==> src/rtl/filter_ctrl_pkg.sv <==
// filter_ctrl_pkg: shared state, event and counter definitions for filter_event_ctrl.
package filter_ctrl_pkg;
    localparam int FEC_DROP_W = 8;
    localparam int FEC_DATA_W = 16;
    localparam int FEC_TS_W   = 32;
    typedef enum logic [1:0] {IDLE, ARMED, PEAK, DEAD} fec_state_t;
    typedef struct packed {
        logic [FEC_DATA_W-1:0] peak;
        logic [FEC_TS_W-1:0]   ts;
        logic                  pileup;
    } fec_event_t;
endpackage

==> src/rtl/fec_event_fifo.sv <==
// fec_event_fifo: synchronous first-word-fall-through event buffer with full/empty flags.
module fec_event_fifo
    import filter_ctrl_pkg::*;
#(
    parameter int  DEPTH = 4,
    parameter type T     = fec_event_t
) (
    input  logic clk,
    input  logic reset,
    input  logic push,
    input  logic pop,
    input  T     wdata,
    output T     rdata,
    output logic full,
    output logic empty
);
    localparam int AW = $clog2(DEPTH);
    localparam logic [AW:0] ONE = {{AW{1'b0}}, 1'b1};
    T mem_q [DEPTH];
    logic [AW:0] wr_q, rd_q;
    logic wr_en, rd_en;
    assign empty = wr_q == rd_q;
    assign full  = (wr_q[AW] != rd_q[AW]) && (wr_q[AW-1:0] == rd_q[AW-1:0]);
    assign rd_en = pop && !empty;
    // a full buffer still takes a push when the head leaves in the same cycle
    assign wr_en = push && (!full || rd_en);
    assign rdata = empty ? '0 : mem_q[rd_q[AW-1:0]];
    always_ff @(posedge clk or negedge reset) begin
        if (!reset) begin
            wr_q <= '0;
            rd_q <= '0;
        end else begin
            if (wr_en) wr_q <= wr_q + ONE;
            if (rd_en) rd_q <= rd_q + ONE;
        end
    end
    always_ff @(posedge clk) begin
        if (wr_en) mem_q[wr_q[AW-1:0]] <= wdata;
    end
endmodule

==> src/rtl/filter_event_ctrl.sv <==
// filter_event_ctrl: threshold trigger, peak/timestamp capture, dead time and event buffering.
// Pile-up flagging during dead time is built only when FILTER_EVENT_PILEUP_EN is defined.
module filter_event_ctrl
    import filter_ctrl_pkg::*;
#(
    parameter int SIZE_FILTER_DATA = FEC_DATA_W,
    parameter int SIZE_TS          = FEC_TS_W,
    parameter int DEAD_TIME        = 16,
    parameter int FIFO_DEPTH       = 4
) (
    input  logic                        clk,
    input  logic                        reset,
    input  logic                        enable,
    input  logic [SIZE_FILTER_DATA-1:0] filt_data,
    input  logic [SIZE_FILTER_DATA-1:0] threshold,
    output logic                        event_valid,
    input  logic                        event_ready,
    output logic [SIZE_FILTER_DATA-1:0] event_peak,
    output logic [SIZE_TS-1:0]          event_ts,
    output logic                        event_pileup,
    output logic                        busy,
    output logic [FEC_DROP_W-1:0]       drop_cnt
);
    typedef struct packed {
        logic [SIZE_FILTER_DATA-1:0] peak;
        logic [SIZE_TS-1:0]          ts;
        logic                        pileup;
    } event_t;
    localparam logic [7:0] DEAD_LOAD = 8'(DEAD_TIME - 1);
    fec_state_t state_q, state_d;
    logic [SIZE_TS-1:0] ts_q, pts_q, pts_d;
    logic [SIZE_FILTER_DATA-1:0] peak_q, peak_d;
    logic [7:0] dead_q, dead_d;
    logic [FEC_DROP_W-1:0] drop_q, drop_d;
    logic push, pop, full, empty, pile;
    event_t ev_in, ev_out;

    always_comb begin
        state_d = state_q;
        peak_d  = peak_q;
        pts_d   = pts_q;
        dead_d  = dead_q;
        push    = 1'b0;
        if (!enable) begin
            state_d = IDLE;
            dead_d  = '0;
        end else begin
            case (state_q)
                IDLE:  state_d = ARMED;
                ARMED: if (filt_data > threshold) begin
                    state_d = PEAK;
                    peak_d  = filt_data;
                    pts_d   = ts_q;
                end
                PEAK: if (filt_data <= threshold) begin
                    state_d = DEAD;
                    push    = 1'b1;
                    dead_d  = DEAD_LOAD;
                end else if (filt_data > peak_q) begin
                    peak_d = filt_data;
                    pts_d  = ts_q;
                end
                DEAD: if (dead_q == 8'd0) state_d = ARMED;
                      else dead_d = dead_q - 8'd1;
            endcase
        end
    end

    assign pop    = event_ready && !empty;
    assign drop_d = (push && full && !pop && drop_q != '1) ? drop_q + 8'd1 : drop_q;

    always_ff @(posedge clk or negedge reset) begin
        if (!reset) begin
            state_q <= IDLE;
            ts_q    <= '0;
            pts_q   <= '0;
            peak_q  <= '0;
            dead_q  <= '0;
            drop_q  <= '0;
        end else begin
            state_q <= state_d;
            ts_q    <= ts_q + SIZE_TS'(1);
            pts_q   <= pts_d;
            peak_q  <= peak_d;
            dead_q  <= dead_d;
            drop_q  <= drop_d;
        end
    end

`ifdef FILTER_EVENT_PILEUP_EN
    logic pile_q, pile_d;
    assign pile_d = (!enable || state_q == IDLE || push) ? 1'b0 :
                    (state_q == DEAD && filt_data > threshold) ? 1'b1 : pile_q;
    always_ff @(posedge clk or negedge reset) begin
        if (!reset) pile_q <= 1'b0;
        else pile_q <= pile_d;
    end
    assign pile = pile_q;
`else
    assign pile = 1'b0;
`endif

    assign ev_in = '{peak: peak_q, ts: pts_q, pileup: pile};

    fec_event_fifo #(.DEPTH(FIFO_DEPTH), .T(event_t)) u_fifo (
        .clk  (clk),
        .reset(reset),
        .push (push),
        .pop  (pop),
        .wdata(ev_in),
        .rdata(ev_out),
        .full (full),
        .empty(empty)
    );

    assign event_valid  = !empty;
    assign event_peak   = ev_out.peak;
    assign event_ts     = ev_out.ts;
    assign event_pileup = ev_out.pileup;
    assign busy         = (state_q == PEAK) || (state_q == DEAD);
    assign drop_cnt     = drop_q;
endmodule

==> config.mk <==
export PLATFORM = ihp-sg13g2
export DESIGN_NAME = filter_event_ctrl
export DESIGN_NICKNAME = d
export VERILOG_FILES = /design/src/rtl/filter_ctrl_pkg.sv /design/src/rtl/fec_event_fifo.sv /design/src/rtl/filter_event_ctrl.sv
export SDC_FILE = /design/constraint.sdc
export NUM_CORES = 1
export LEC_CHECK = 0
export ABC_AREA = 1
export BUFFER_PORTS_ARGS = -buffer_cell sg13g2_buf_1
export CAP_MARGIN = 30
export CORE_AREA = 25 25 313 316
export CTS_CLUSTER_DIAMETER = 40
export CTS_CLUSTER_SIZE = 4
export DETAILED_ROUTE_END_ITERATION = 10
export DIE_AREA = 0 0 338 341
export GPL_ROUTABILITY_DRIVEN = 1
export PLACE_DENSITY_LB_ADDON = 0.1
export SYNTH_ARGS = -nofsm -noshare
export SYNTH_HDL_FRONTEND = slang
export SYNTH_SLANG_ARGS = --single-unit
==> constraint.sdc <==
create_clock -name clk -period 7.25 [get_ports clk]
set_input_delay 0.725 -clock clk [delete_from_list [all_inputs] [get_ports clk]]
set_output_delay 0.725 -clock clk [all_outputs]
set_load 0.01 [all_outputs]
==> results of run 1 <==
-- where the power goes --
group,switching [mW],internal [mW]
sequential,0.164,2.88
combinational,0.754,0.358
clock,0.761,2.27
-- sequential cells by signal (all words and copies together), names as in the netlist --
register,cells
state_q,2
drop_cnt,8
pts_q,32
u_fifo.mem_q,192
ts_q,32
peak_q,16
u_fifo.wr_q,3
u_fifo.rd_q,3
dead_q,8
-- metal layers --
| layer | wire length (microns) | vias to the layer above | track usage | part of all wire |
|---|---|---|---|---|
| Metal4 | 374 | 2 | 0 | 0.0078 |
| Metal1 | - | 5974 | - | - |
| Metal2 | 24500 | 4887 | 0.122 | 0.51 |
| Metal3 | 23000 | 59 | 0.0996 | 0.48 |
| Metal5 | 3 | - | 0 | 0.000063 |
-- worst paths after layout --
path                              start         end  slack (ns)
worst max-delay path            ts_q[0]    ts_q[30]        3.91
worst min-delay path            ts_q[7]     ts_q[7]        0.28
worst max register to register  ts_q[0]    ts_q[30]        3.91
worst min register to register  ts_q[7]     ts_q[7]        0.28
max in group asynchronous         reset    ts_q[14]        5.13
min in group asynchronous         reset  peak_q[15]        0.62
-- cells in the mapped netlist, drive strengths merged --
cell / n / area, sq um
nand3: 21 / 191
xnor2: 28 / 406
a21o: 1 / 12.7
tielo: 1 / 7.26
nor2b: 9 / 81.6
mux2: 4 / 72.6
nor3: 15 / 180
nor4: 3 / 32.7
and2: 8 / 72.6
dfrbpq: 296 / 14500
a21oi: 73 / 662
nand2: 287 / 2090
inv: 183 / 996
o21ai: 319 / 2890
tiehi: 1 / 7.26
xor2: 4 / 58.1
a221oi: 50 / 726
nor2: 90 / 657
a22oi: 13 / 141
nand3b: 3 / 38.1
buf: 92 / 668
nand4: 7 / 76.2
-- logic make-up after synthesis --
logic type	after synthesis	synth area share
AOI/OAI and AO/OA	456	0.181
xor gates and xnor gates	32	0.0189
buffers and inverters	275	0.0677
DFF	296	0.590
muxes	4	0.00295
other	2	0.000591
and+or+nand+nor	443	0.139
-- worst register-to-register path: cells and delay by family (launching register included) --
family	cells	stage delay (ns)
flip-flops	1	0.21
AND/OR/NAND/NOR	14	3.02
-- final cells by class --
cell class,count,area (sq um)
clock inverter,43,249
clock buffer,113,5130
tie,193,1400
timing repair buffer,225,1630
sequential,296,14500
fill,5182,50300
multi-input combinational,935,8390
inverter,183,996
-- through the flow --
stage	area [sq um]	hold slack [ns]	instances	util	worst slack [ns]
4_1_cts	32300	0.281	1988	0.391	3.84
3_5_place_dp	26900	0.273	1832	0.326	3.66
3_3_place_gp	26900	0.270	1832	0.326	3.68
6_report	32300	0.277	1988	0.391	3.91
2_1_floorplan	26000	0.260	1699	-	4.67
5_1_grt	32300	0.290	1988	0.391	3.44
==> impl_metrics.csv, run 1 <==
group,metric,value,unit
floorplanning,pin_count,95,
layout,mostFrequentLayoutCells,"o21ai_1 (319), dfrbpq_1 (296), nand2_1 (286)",
placement,portBuffers,93,
drt,ant_nets,0,
critical_path,cp.depth,14,
clock_tree,clock_path_buffers,3,
floorplanning,core,0.0826,sq mm
drt,drt-pass1-iter-count,6,
clock_tree,htree_levels,4,
clock_tree,clock_sinks,296,
sta,totalNegativeSetupSlack,0,ns
synthesis,synth.yosys.seq_area_share,0.590,
sta,slew_headroom,0.840,
clock_tree,ctsResizeCount,0,
clock_tree,cts_tree,"done",
drt,drt_wl_total,47.8,mm
layout,drive_above_1_share,0.0654,
floorplanning,die_area,0.115,sq mm
drt,num_vias,10900,
floorplanning,tap_cells,0,
floorplanning,die_y,341,microns
global_routing,first_global_vias,11600,
critical_path,reg2reg_depth,14,
sta,grt_setup_unrepaired,"no",
critical_path,cp_slowest_cell,"nand4_1",
sta,slew_violations,0,
floorplanning,row_count,76,
critical_path,path_common_cell,"nor3_2",
clock_tree,cts_hold_buffers,0,
drt,drc,0,
placement,dp_hpwl,36.6,mm
sta,fin_skew,0.00763,ns
layout,n_antenna_cell,0,
sta,worstMarginPinSlew,0.402,ns
global_routing,track_usage,0.0549,
power,max-vdd-ir-drop,5.49,mV
synthesis,synth-seq-cells,296,
global_routing,antenna_found_initial,0,
layout,area.growth.synth_to_final,31.5,%
critical_path,critPathCaptureType,"flip-flop",
sta,drv_fanout,1,
outcome,violations,"fanout limit",
synthesis,synth_area_per_cell,16.3,sq um
synthesis,yosysWarnings,1,
critical_path,cp_data_arrival_time,3.54,ns
global_routing,grt_max_degree,17,
layout,nets,1975,
critical_path,critical-path-top-delay-family,"simple AND/OR/NAND/NOR gates",
sta,fin_crit_sh,0.461,
floorplanning,initial_core_util,0.297,
critical_path,critPathRequiredTime,7.45,ns
clock_tree,cts_made_buffers,105,
synthesis,syn_inst,1508,
clock_tree,cts-root-buf,"buf_16",
min_path,hold_class,"reg -> reg",
critical_path,crit_chain,"nand2_2 > nor3_2 > nand4_1 > nor3_2 > nand4_1 > nor3_2 > nand4_1 > nor3_2 > nand4_1 > nor3_2 > nand4_1 > nor3_2 > nand3_1 > nand2_1",
global_routing,grt_pass1_wl,75.2,mm
clock_tree,insertion_delay,0.32,ns
global_routing,grt_overflow,0,
layout,final_common_cell,"o21ai_1",
sta,finalHoldViolations,0,
sta,fin_crit,3.34,ns
power,cellPowerDensity,223,mW/mm^2
placement,place.gp.congestion,0.504,
sta,setup_viol,0,
power,p_leak,3340,nW
job,cap_violations,0,
drt,drt_iter0_drc,434,
clock_tree,clk_pin_slew,0.02,ns
critical_path,critPathMaxFanout,4,
synthesis,netlist_area,0.0246,sq mm
critical_path,path_buf_inv,0,
sta,clock.fmax,299,MHz
clock_tree,cts_setup_buffers,0,
critical_path,crit_type,"reg -> reg",
floorplanning,die_x,338,microns
synthesis,yosysUniqueCellTypes,25,
drt,vias_per_cell,5.49,
critical_path,crit_path_max_incr_delay,0.34,ns
critical_path,setup.worst_path.start_class,"flip-flop",
drt,avgRoutedWirePerCell,24.1,microns
power,p_total,7.19,mW
outcome,outcome,"finished with violations",
min_path,hold-path-cell-count,1,
(Power assumes the default switching activity.)
==> inputs of run 2 (changes only) <==
ABC_AREA = 0   (was 1)
CORE_AREA = 25 25 316 319   (was 25 25 313 316)
DIE_AREA = 0 0 341 344   (was 0 0 338 341)
clock period = 2.7 ns   (was 7.25 ns; I/O delays follow)
==> impl_metrics.csv, run 2 <==
group,metric,value,unit
sta,finalHoldViolations,0,
floorplanning,tap_cells,0,
layout,n_antenna_cell,0,
layout,nets,1485,
layout,drive_above_1_share,0.105,
critical_path,regToRegEndpoint,"ts_q[31]",
critical_path,crit_chain,"buf_1 > buf_1 > mux4_1 > and2_1 > buf_1",
sta,fin_crit_sh,0.822,
outcome,violations,"fanout limit",
layout,largest_register_ffs,192,
critical_path,cp_data_arrival_time,1.95,ns
drt,num_vias,8581,
critical_path,critPathRequiredTime,2.43,ns
critical_path,critPathMaxFanout,8,
synthesis,synth_common_cells,"dfrbpq_1 (296), mux2_1 (240), buf_1 (71), and2_1 (55), mux4_1 (48)",
sta,fin_skew,0.0158,ns
global_routing,globalRoute.busiestLayer,"Metal2",
floorplanning,die_y,344,microns
placement,portBuffers,93,
power,max-vdd-ir-drop,5.74,mV
floorplanning,pin_count,95,
drt,avgRoutedWirePerCell,32.1,microns
floorplanning,die_area,0.117,sq mm
clock_tree,cts-root-buf,"buf_16",
power,power.share.combinational,0.128,
clock_tree,cts_tree,"done",
critical_path,path_buf_inv,3,
floorplanning,row_count,77,
sta,drv_fanout,1,
drt,ant_nets,0,
power,power_frac_seq,0.405,
global_routing,first_global_vias,9678,
placement,place_area,0.0273,sq mm
critical_path,path_common_cell,"buf_1",
job,cap_violations,0,
layout,final_area,0.0327,sq mm
power,p_clk_frac,0.468,
clock_tree,cts_hold_buffers,0,
critical_path,reg2reg_depth,8,
critical_path,critPathCaptureType,"output port",
sta,worstMarginPinSlew,0.486,ns
synthesis,netlist_area,0.0252,sq mm
sta,totalNegativeSetupSlack,0,ns
placement,dp_hpwl,35.2,mm
placement,place.gp.congestion,0.488,
layout,fin_cells,1498,
global_routing,grt_use_metal3,0.0970,
synthesis,syn_inst,1048,
sta,clock.fmax,451,MHz
synthesis,yosysWarnings,1,
layout,area.growth.synth_to_final,30.0,%
synthesis,synth_top_area_share,0.576,
drt,drc,0,
power,internal_power,14.2,mW
critical_path,critical-path-top-delay-family,"buffers and inverters",
layout,final_common_cell,"dfrbpq_1",
synthesis,synth_area_per_cell,24.0,sq um
clock_tree,htree_levels,4,
synthesis,synth.yosys.seq_area_share,0.576,
drt,vias_per_cell,5.73,
global_routing,track_usage,0.0551,
critical_path,crit_path_max_incr_delay,0.43,ns
drt,drt_iter0_drc,310,
sta,worst_slack,0.482,ns
critical_path,reg2reg_from,"ts_q[0]",
placement,dp.cells,1342,
placement,pre_cts_ws,0.229,ns
global_routing,grt_pass1_wl,72.8,mm
outcome,outcome,"finished with violations",
synthesis,yosysMostFrequentCell,"dfrbpq_1",
clock_tree,cts_setup_buffers,0,
floorplanning,core,0.0845,sq mm
critical_path,crit_type,"reg -> out",
sta,setup_viol,0,
clock_tree,clock_sinks,296,
synthesis,synth_flop_cell,"dfrbpq_1",
sta,fin_crit,2.22,ns
synthesis,yosysUniqueCellTypes,32,
power,p_leak,3480,nW
power,cellPowerDensity,534,mW/mm^2
sta,grt_setup_unrepaired,"no",
sta,slew_headroom,0.806,
power,swShare,0.190,
clock_tree,clock_path_buffers,3,
global_routing,metal2_usage,0.126,
critical_path,r2r_slack,0.50,ns
synthesis,synth_top_area_cell,"dfrbpq_1",
critical_path,cp_slowest_cell,"buf_1",
critical_path,setup.worst_path.start_class,"flip-flop",
global_routing,antenna_found_initial,0,
clock_tree,insertion_delay,0.33,ns
global_routing,use_metal4,0,
min_path,hold_class,"in -> reg",
global_routing,grt_max_degree,17,
min_path,hp-start,"enable",
synthesis,netlist_top_cells_area,"dfrbpq_1 (58%), mux2_1 (17%), mux4_1 (7.3%)",
sta,slew_violations,0,
min_path,whs_endpoint,"dead_q[7]",
drt,drt-pass1-iter-count,4,
clock_tree,ctsResizeCount,0,
floorplanning,die_x,341,microns
floorplanning,initial_core_util,0.298,
synthesis,synth-seq-cells,296,
power,p_total,17.5,mW
global_routing,grt_overflow,0,
clock_tree,clk_pin_slew,0.02,ns
min_path,hold-path-cell-count,3,
layout,mostFrequentLayoutCells,"dfrbpq_1 (296), mux2_1 (240), tiehi (192)",
power,netSwitchingPower,3.31,mW
clock_tree,cts_made_buffers,105,
drt,drt_wl_total,48.1,mm
[run 2: metal layers]
layer	vias up	wire [microns]	part of all wire
Metal3	44	22900	0.48
Metal4	2	306	0.0064
Metal1	4686	-	-
Metal5	-	9	0.00019
Metal2	3849	24900	0.52
[run 2: metrics by stage]
stage / util / hold WS (ns)
global placement: 0.323 / 0.276
detailed placement: 0.323 / 0.278
CTS: 0.387 / 0.150
finish: 0.387 / 0.192
floorplan: - / 0.260
global route: 0.387 / 0.116
[run 2: kinds of logic after synthesis]
logic type | after synthesis | synth area share
AND/OR/NAND/NOR | 225 | 0.0839
XOR/XNOR | 65 | 0.0375
other | 2 | 0.000577
multiplexers | 289 | 0.247
flip-flops | 296 | 0.576
buffers and inverters | 117 | 0.0335
AO/OA/AOI/OAI | 54 | 0.0216
[run 2: worst register-to-register path: stages, from the launching register on]
cell and delay [ns]:
dfrbpq_1 0.24, nand4_1 0.22, nor4_2 0.23, nand4_1 0.27, nor4_2 0.25, nand4_1 0.31
nor4_2 0.24, nand4_1 0.20, xnor2_1 0.12
[run 2: power by group through the flow]
stage               sequential [mW]  combinational (mW)  clock, mW
floorplan                      6.86                1.92          0
global placement               7.13                2.29          0
finish                         7.07                2.23       8.17
detailed placement             7.12                2.29          0
CTS                            7.09                2.30       8.27
global route                   7.15                2.45       8.50
[run 2: final cells by class]
type	count	area (sq um)
Multi-Input combinational cell	633	9800
Clock buffer	113	5130
Inverter	29	158
Tie cell	193	1400
Sequential cell	296	14500
Clock inverter	43	258
Timing Repair Buffer	191	1470
Fill cell	5084	51800
[run 2: worst max path at each step]
stage	start	to	slack, ns	depth (start not counted)
floorplan	filt_data[12]	pts_q[0]	0.68	12
global placement	filt_data[12]	peak_q[0]	0.25	11
detailed placement	filt_data[15]	peak_q[0]	0.23	11
CTS	u_fifo.rd_q[0]	event_ts[30]	0.34	5
global route	ts_q[0]	ts_q[31]	0.19	8
finish	u_fifo.rd_q[0]	event_ts[24]	0.48	5
==> inputs of run 3 (changes only) <==
ABC_AREA = 1   (was 0)
CORE_AREA = 25 25 313 316   (was 25 25 316 319)
DIE_AREA = 0 0 338 341   (was 0 0 341 344)
clock period = 2.25 ns   (was 2.7 ns; I/O delays follow)
==> impl_metrics.csv, run 3 (synthesized netlist as in run 1, its figures left out) <==
group,metric,value,unit
critical_path,setup.worst_path.start_class,"flip-flop",
outcome,outcome,"finished with violations",
layout,fin_cells,2054,
floorplanning,core,0.0826,sq mm
placement,pre_cts_ws,-0.0824,ns
power,p_clk_frac,0.420,
critical_path,path_common_cell,"nor3_2",
clock_tree,cts_made_buffers,107,
critical_path,cp_slowest_cell,"dfrbpq_2",
drt,wl_metal3,22.6,mm
drt,top_layer,"Metal4",
drt,metal4RoutedLength,120,microns
power,p_leak,3300,nW
clock_tree,cts_hold_buffers,0,
global_routing,grt_pass1_wl,76.1,mm
critical_path,critPathMaxFanout,4,
critical_path,crit_path_max_incr_delay,0.19,ns
sta,fin_crit,2.07,ns
layout,n_antenna_cell,0,
layout,nets,2045,
sta,worst_slack,0.178,ns
drt,drt_wl_total,48.8,mm
job,cap_violations,0,
power,internal_power,17.9,mW
critical_path,crit_type,"reg -> reg",
clock_tree,clock_path_buffers,3,
drt,vias_per_cell,5.32,
drt,wl_metal2,26.0,mm
floorplanning,tap_cells,0,
drt,drt-pass1-iter-count,4,
sta,totalNegativeSetupSlack,0,ns
layout,final_area,0.0332,sq mm
power,power_frac_seq,0.421,
placement,place_area,0.0278,sq mm
global_routing,track_usage,0.0559,
layout,mostFrequentLayoutCells,"o21ai_1 (319), dfrbpq_1 (293), nand2_1 (286)",
floorplanning,die_area,0.115,sq mm
power,cellPowerDensity,703,mW/mm^2
critical_path,critical-path-top-delay-family,"simple AND/OR/NAND/NOR gates",
sta,grt_setup_unrepaired,"yes",
critical_path,path_buf_inv,1,
sta,fin_crit_sh,0.921,
global_routing,first_global_vias,11700,
floorplanning,die_x,338,microns
sta,finalHoldViolations,0,
clock_tree,clk_pin_slew,0.02,ns
critical_path,critPathRequiredTime,2.45,ns
critical_path,cp_data_arrival_time,2.27,ns
placement,place.gp.congestion,0.513,
floorplanning,row_count,76,
sta,fin_skew,0.00983,ns
critical_path,critPathCaptureType,"flip-flop",
power,swShare,0.234,
drt,num_vias,10900,
outcome,violations,"fanout limit",
sta,holdWs,0.104,ns
min_path,hold_class,"in -> reg",
drt,drc,0,
power,power.share.combinational,0.159,
clock_tree,cts-root-buf,"buf_16",
placement,dp.cells,1894,
clock_tree,insertion_delay,0.32,ns
power,netSwitchingPower,5.46,mW
sta,setup_viol,0,
clock_tree,clock_sinks,296,
drt,ant_nets,0,
drt,drt_iter0_drc,363,
critical_path,crit_chain,"nand2_2 > nor3_2 > nand4_1 > nor3_2 > nand4_1 > nor3_2 > nand4_1 > nor3_2 > nand4_1 > nor3_2 > nand4_1 > buf_4 > nor3_2 > nand3_1 > nand2_1",
floorplanning,pin_count,95,
sta,worstMarginPinSlew,0.305,ns
global_routing,antenna_found_initial,0,
drt,avgRoutedWirePerCell,23.8,microns
clock_tree,htree_levels,4,
sta,drv_fanout,1,
floorplanning,initial_core_util,0.297,
clock_tree,cts_tree,"done",
placement,dp_hpwl,37.4,mm
placement,portBuffers,93,
sta,slew_headroom,0.878,
global_routing,grt_max_degree,17,
power,max-vdd-ir-drop,8.73,mV
global_routing,grt_overflow,0,
sta,clock.fmax,483,MHz
layout,drive_above_1_share,0.0944,
layout,largest_register_ffs,192,
floorplanning,die_y,341,microns
layout,area.growth.synth_to_final,35.2,%
layout,final_common_cell,"o21ai_1",
sta,slew_violations,0,
==> run 3: worst min-delay path, delay by kind of cell <==
kind	cells	cell delay, ns
buffers and inverters	2	0.10
AOI/OAI and AO/OA	1	0.06
==> run 3: power by group through the flow <==
stage	Clock (mW)	Combinational, mW	Sequential (mW)
finish	9.81	3.72	9.82
global route	10.2	4.36	9.95
CTS	9.93	3.87	9.84
detailed placement	0	3.85	9.88
global placement	0	3.83	9.86
floorplan	0	2.37	9.71
==> run 3: cell type report <==
type / instances / area (sq um)
tie: 193 / 1400
fill: 5134 / 49400
clock buffer: 115 / 5140
inverter: 183 / 1000
timing repair buffer: 293 / 2530
sequential: 296 / 14500
clock inverter: 39 / 247
multi-input combinational: 935 / 8390
==> run 3: what timing repair did <==
| item | 4_1_cts | 5_1_grt |
|---|---|---|
| setup buffers | 0 | 6 |
| gates resized for setup | 0 | 6 |
| endpoints found under the setup margin | 0 | 11 |
==> run 3: per-layer routing <==
layer / GRT usage / vias up
Metal5: 0 / -
Metal4: 0 / 0
Metal3: 0.0976 / 31
Metal2: 0.129 / 4776
Metal1: - / 6130
==> run 3: path summary, 6_finish.rpt <==
check / depth (start not counted) / startpoint / end / slack, ns
worst max-delay path: 15 / ts_q[1] / ts_q[31] / 0.18
worst min register to register: 1 / ts_q[7] / ts_q[7] / 0.28
worst min-delay path: 3 / filt_data[2] / peak_q[2] / 0.10
min in group asynchronous: 2 / reset / pts_q[6] / 0.40
worst max register to register: 15 / ts_q[1] / ts_q[31] / 0.18
max in group asynchronous: 4 / reset / ts_q[29] / 1.40
==> run 3: through the flow <==
stage	util	power, mW
final	0.402	23.3
after global routing	0.402	24.5
after CTS	0.401	23.6
after detailed placement	0.336	13.7
after global placement	0.336	13.7
after floorplan	-	12.1
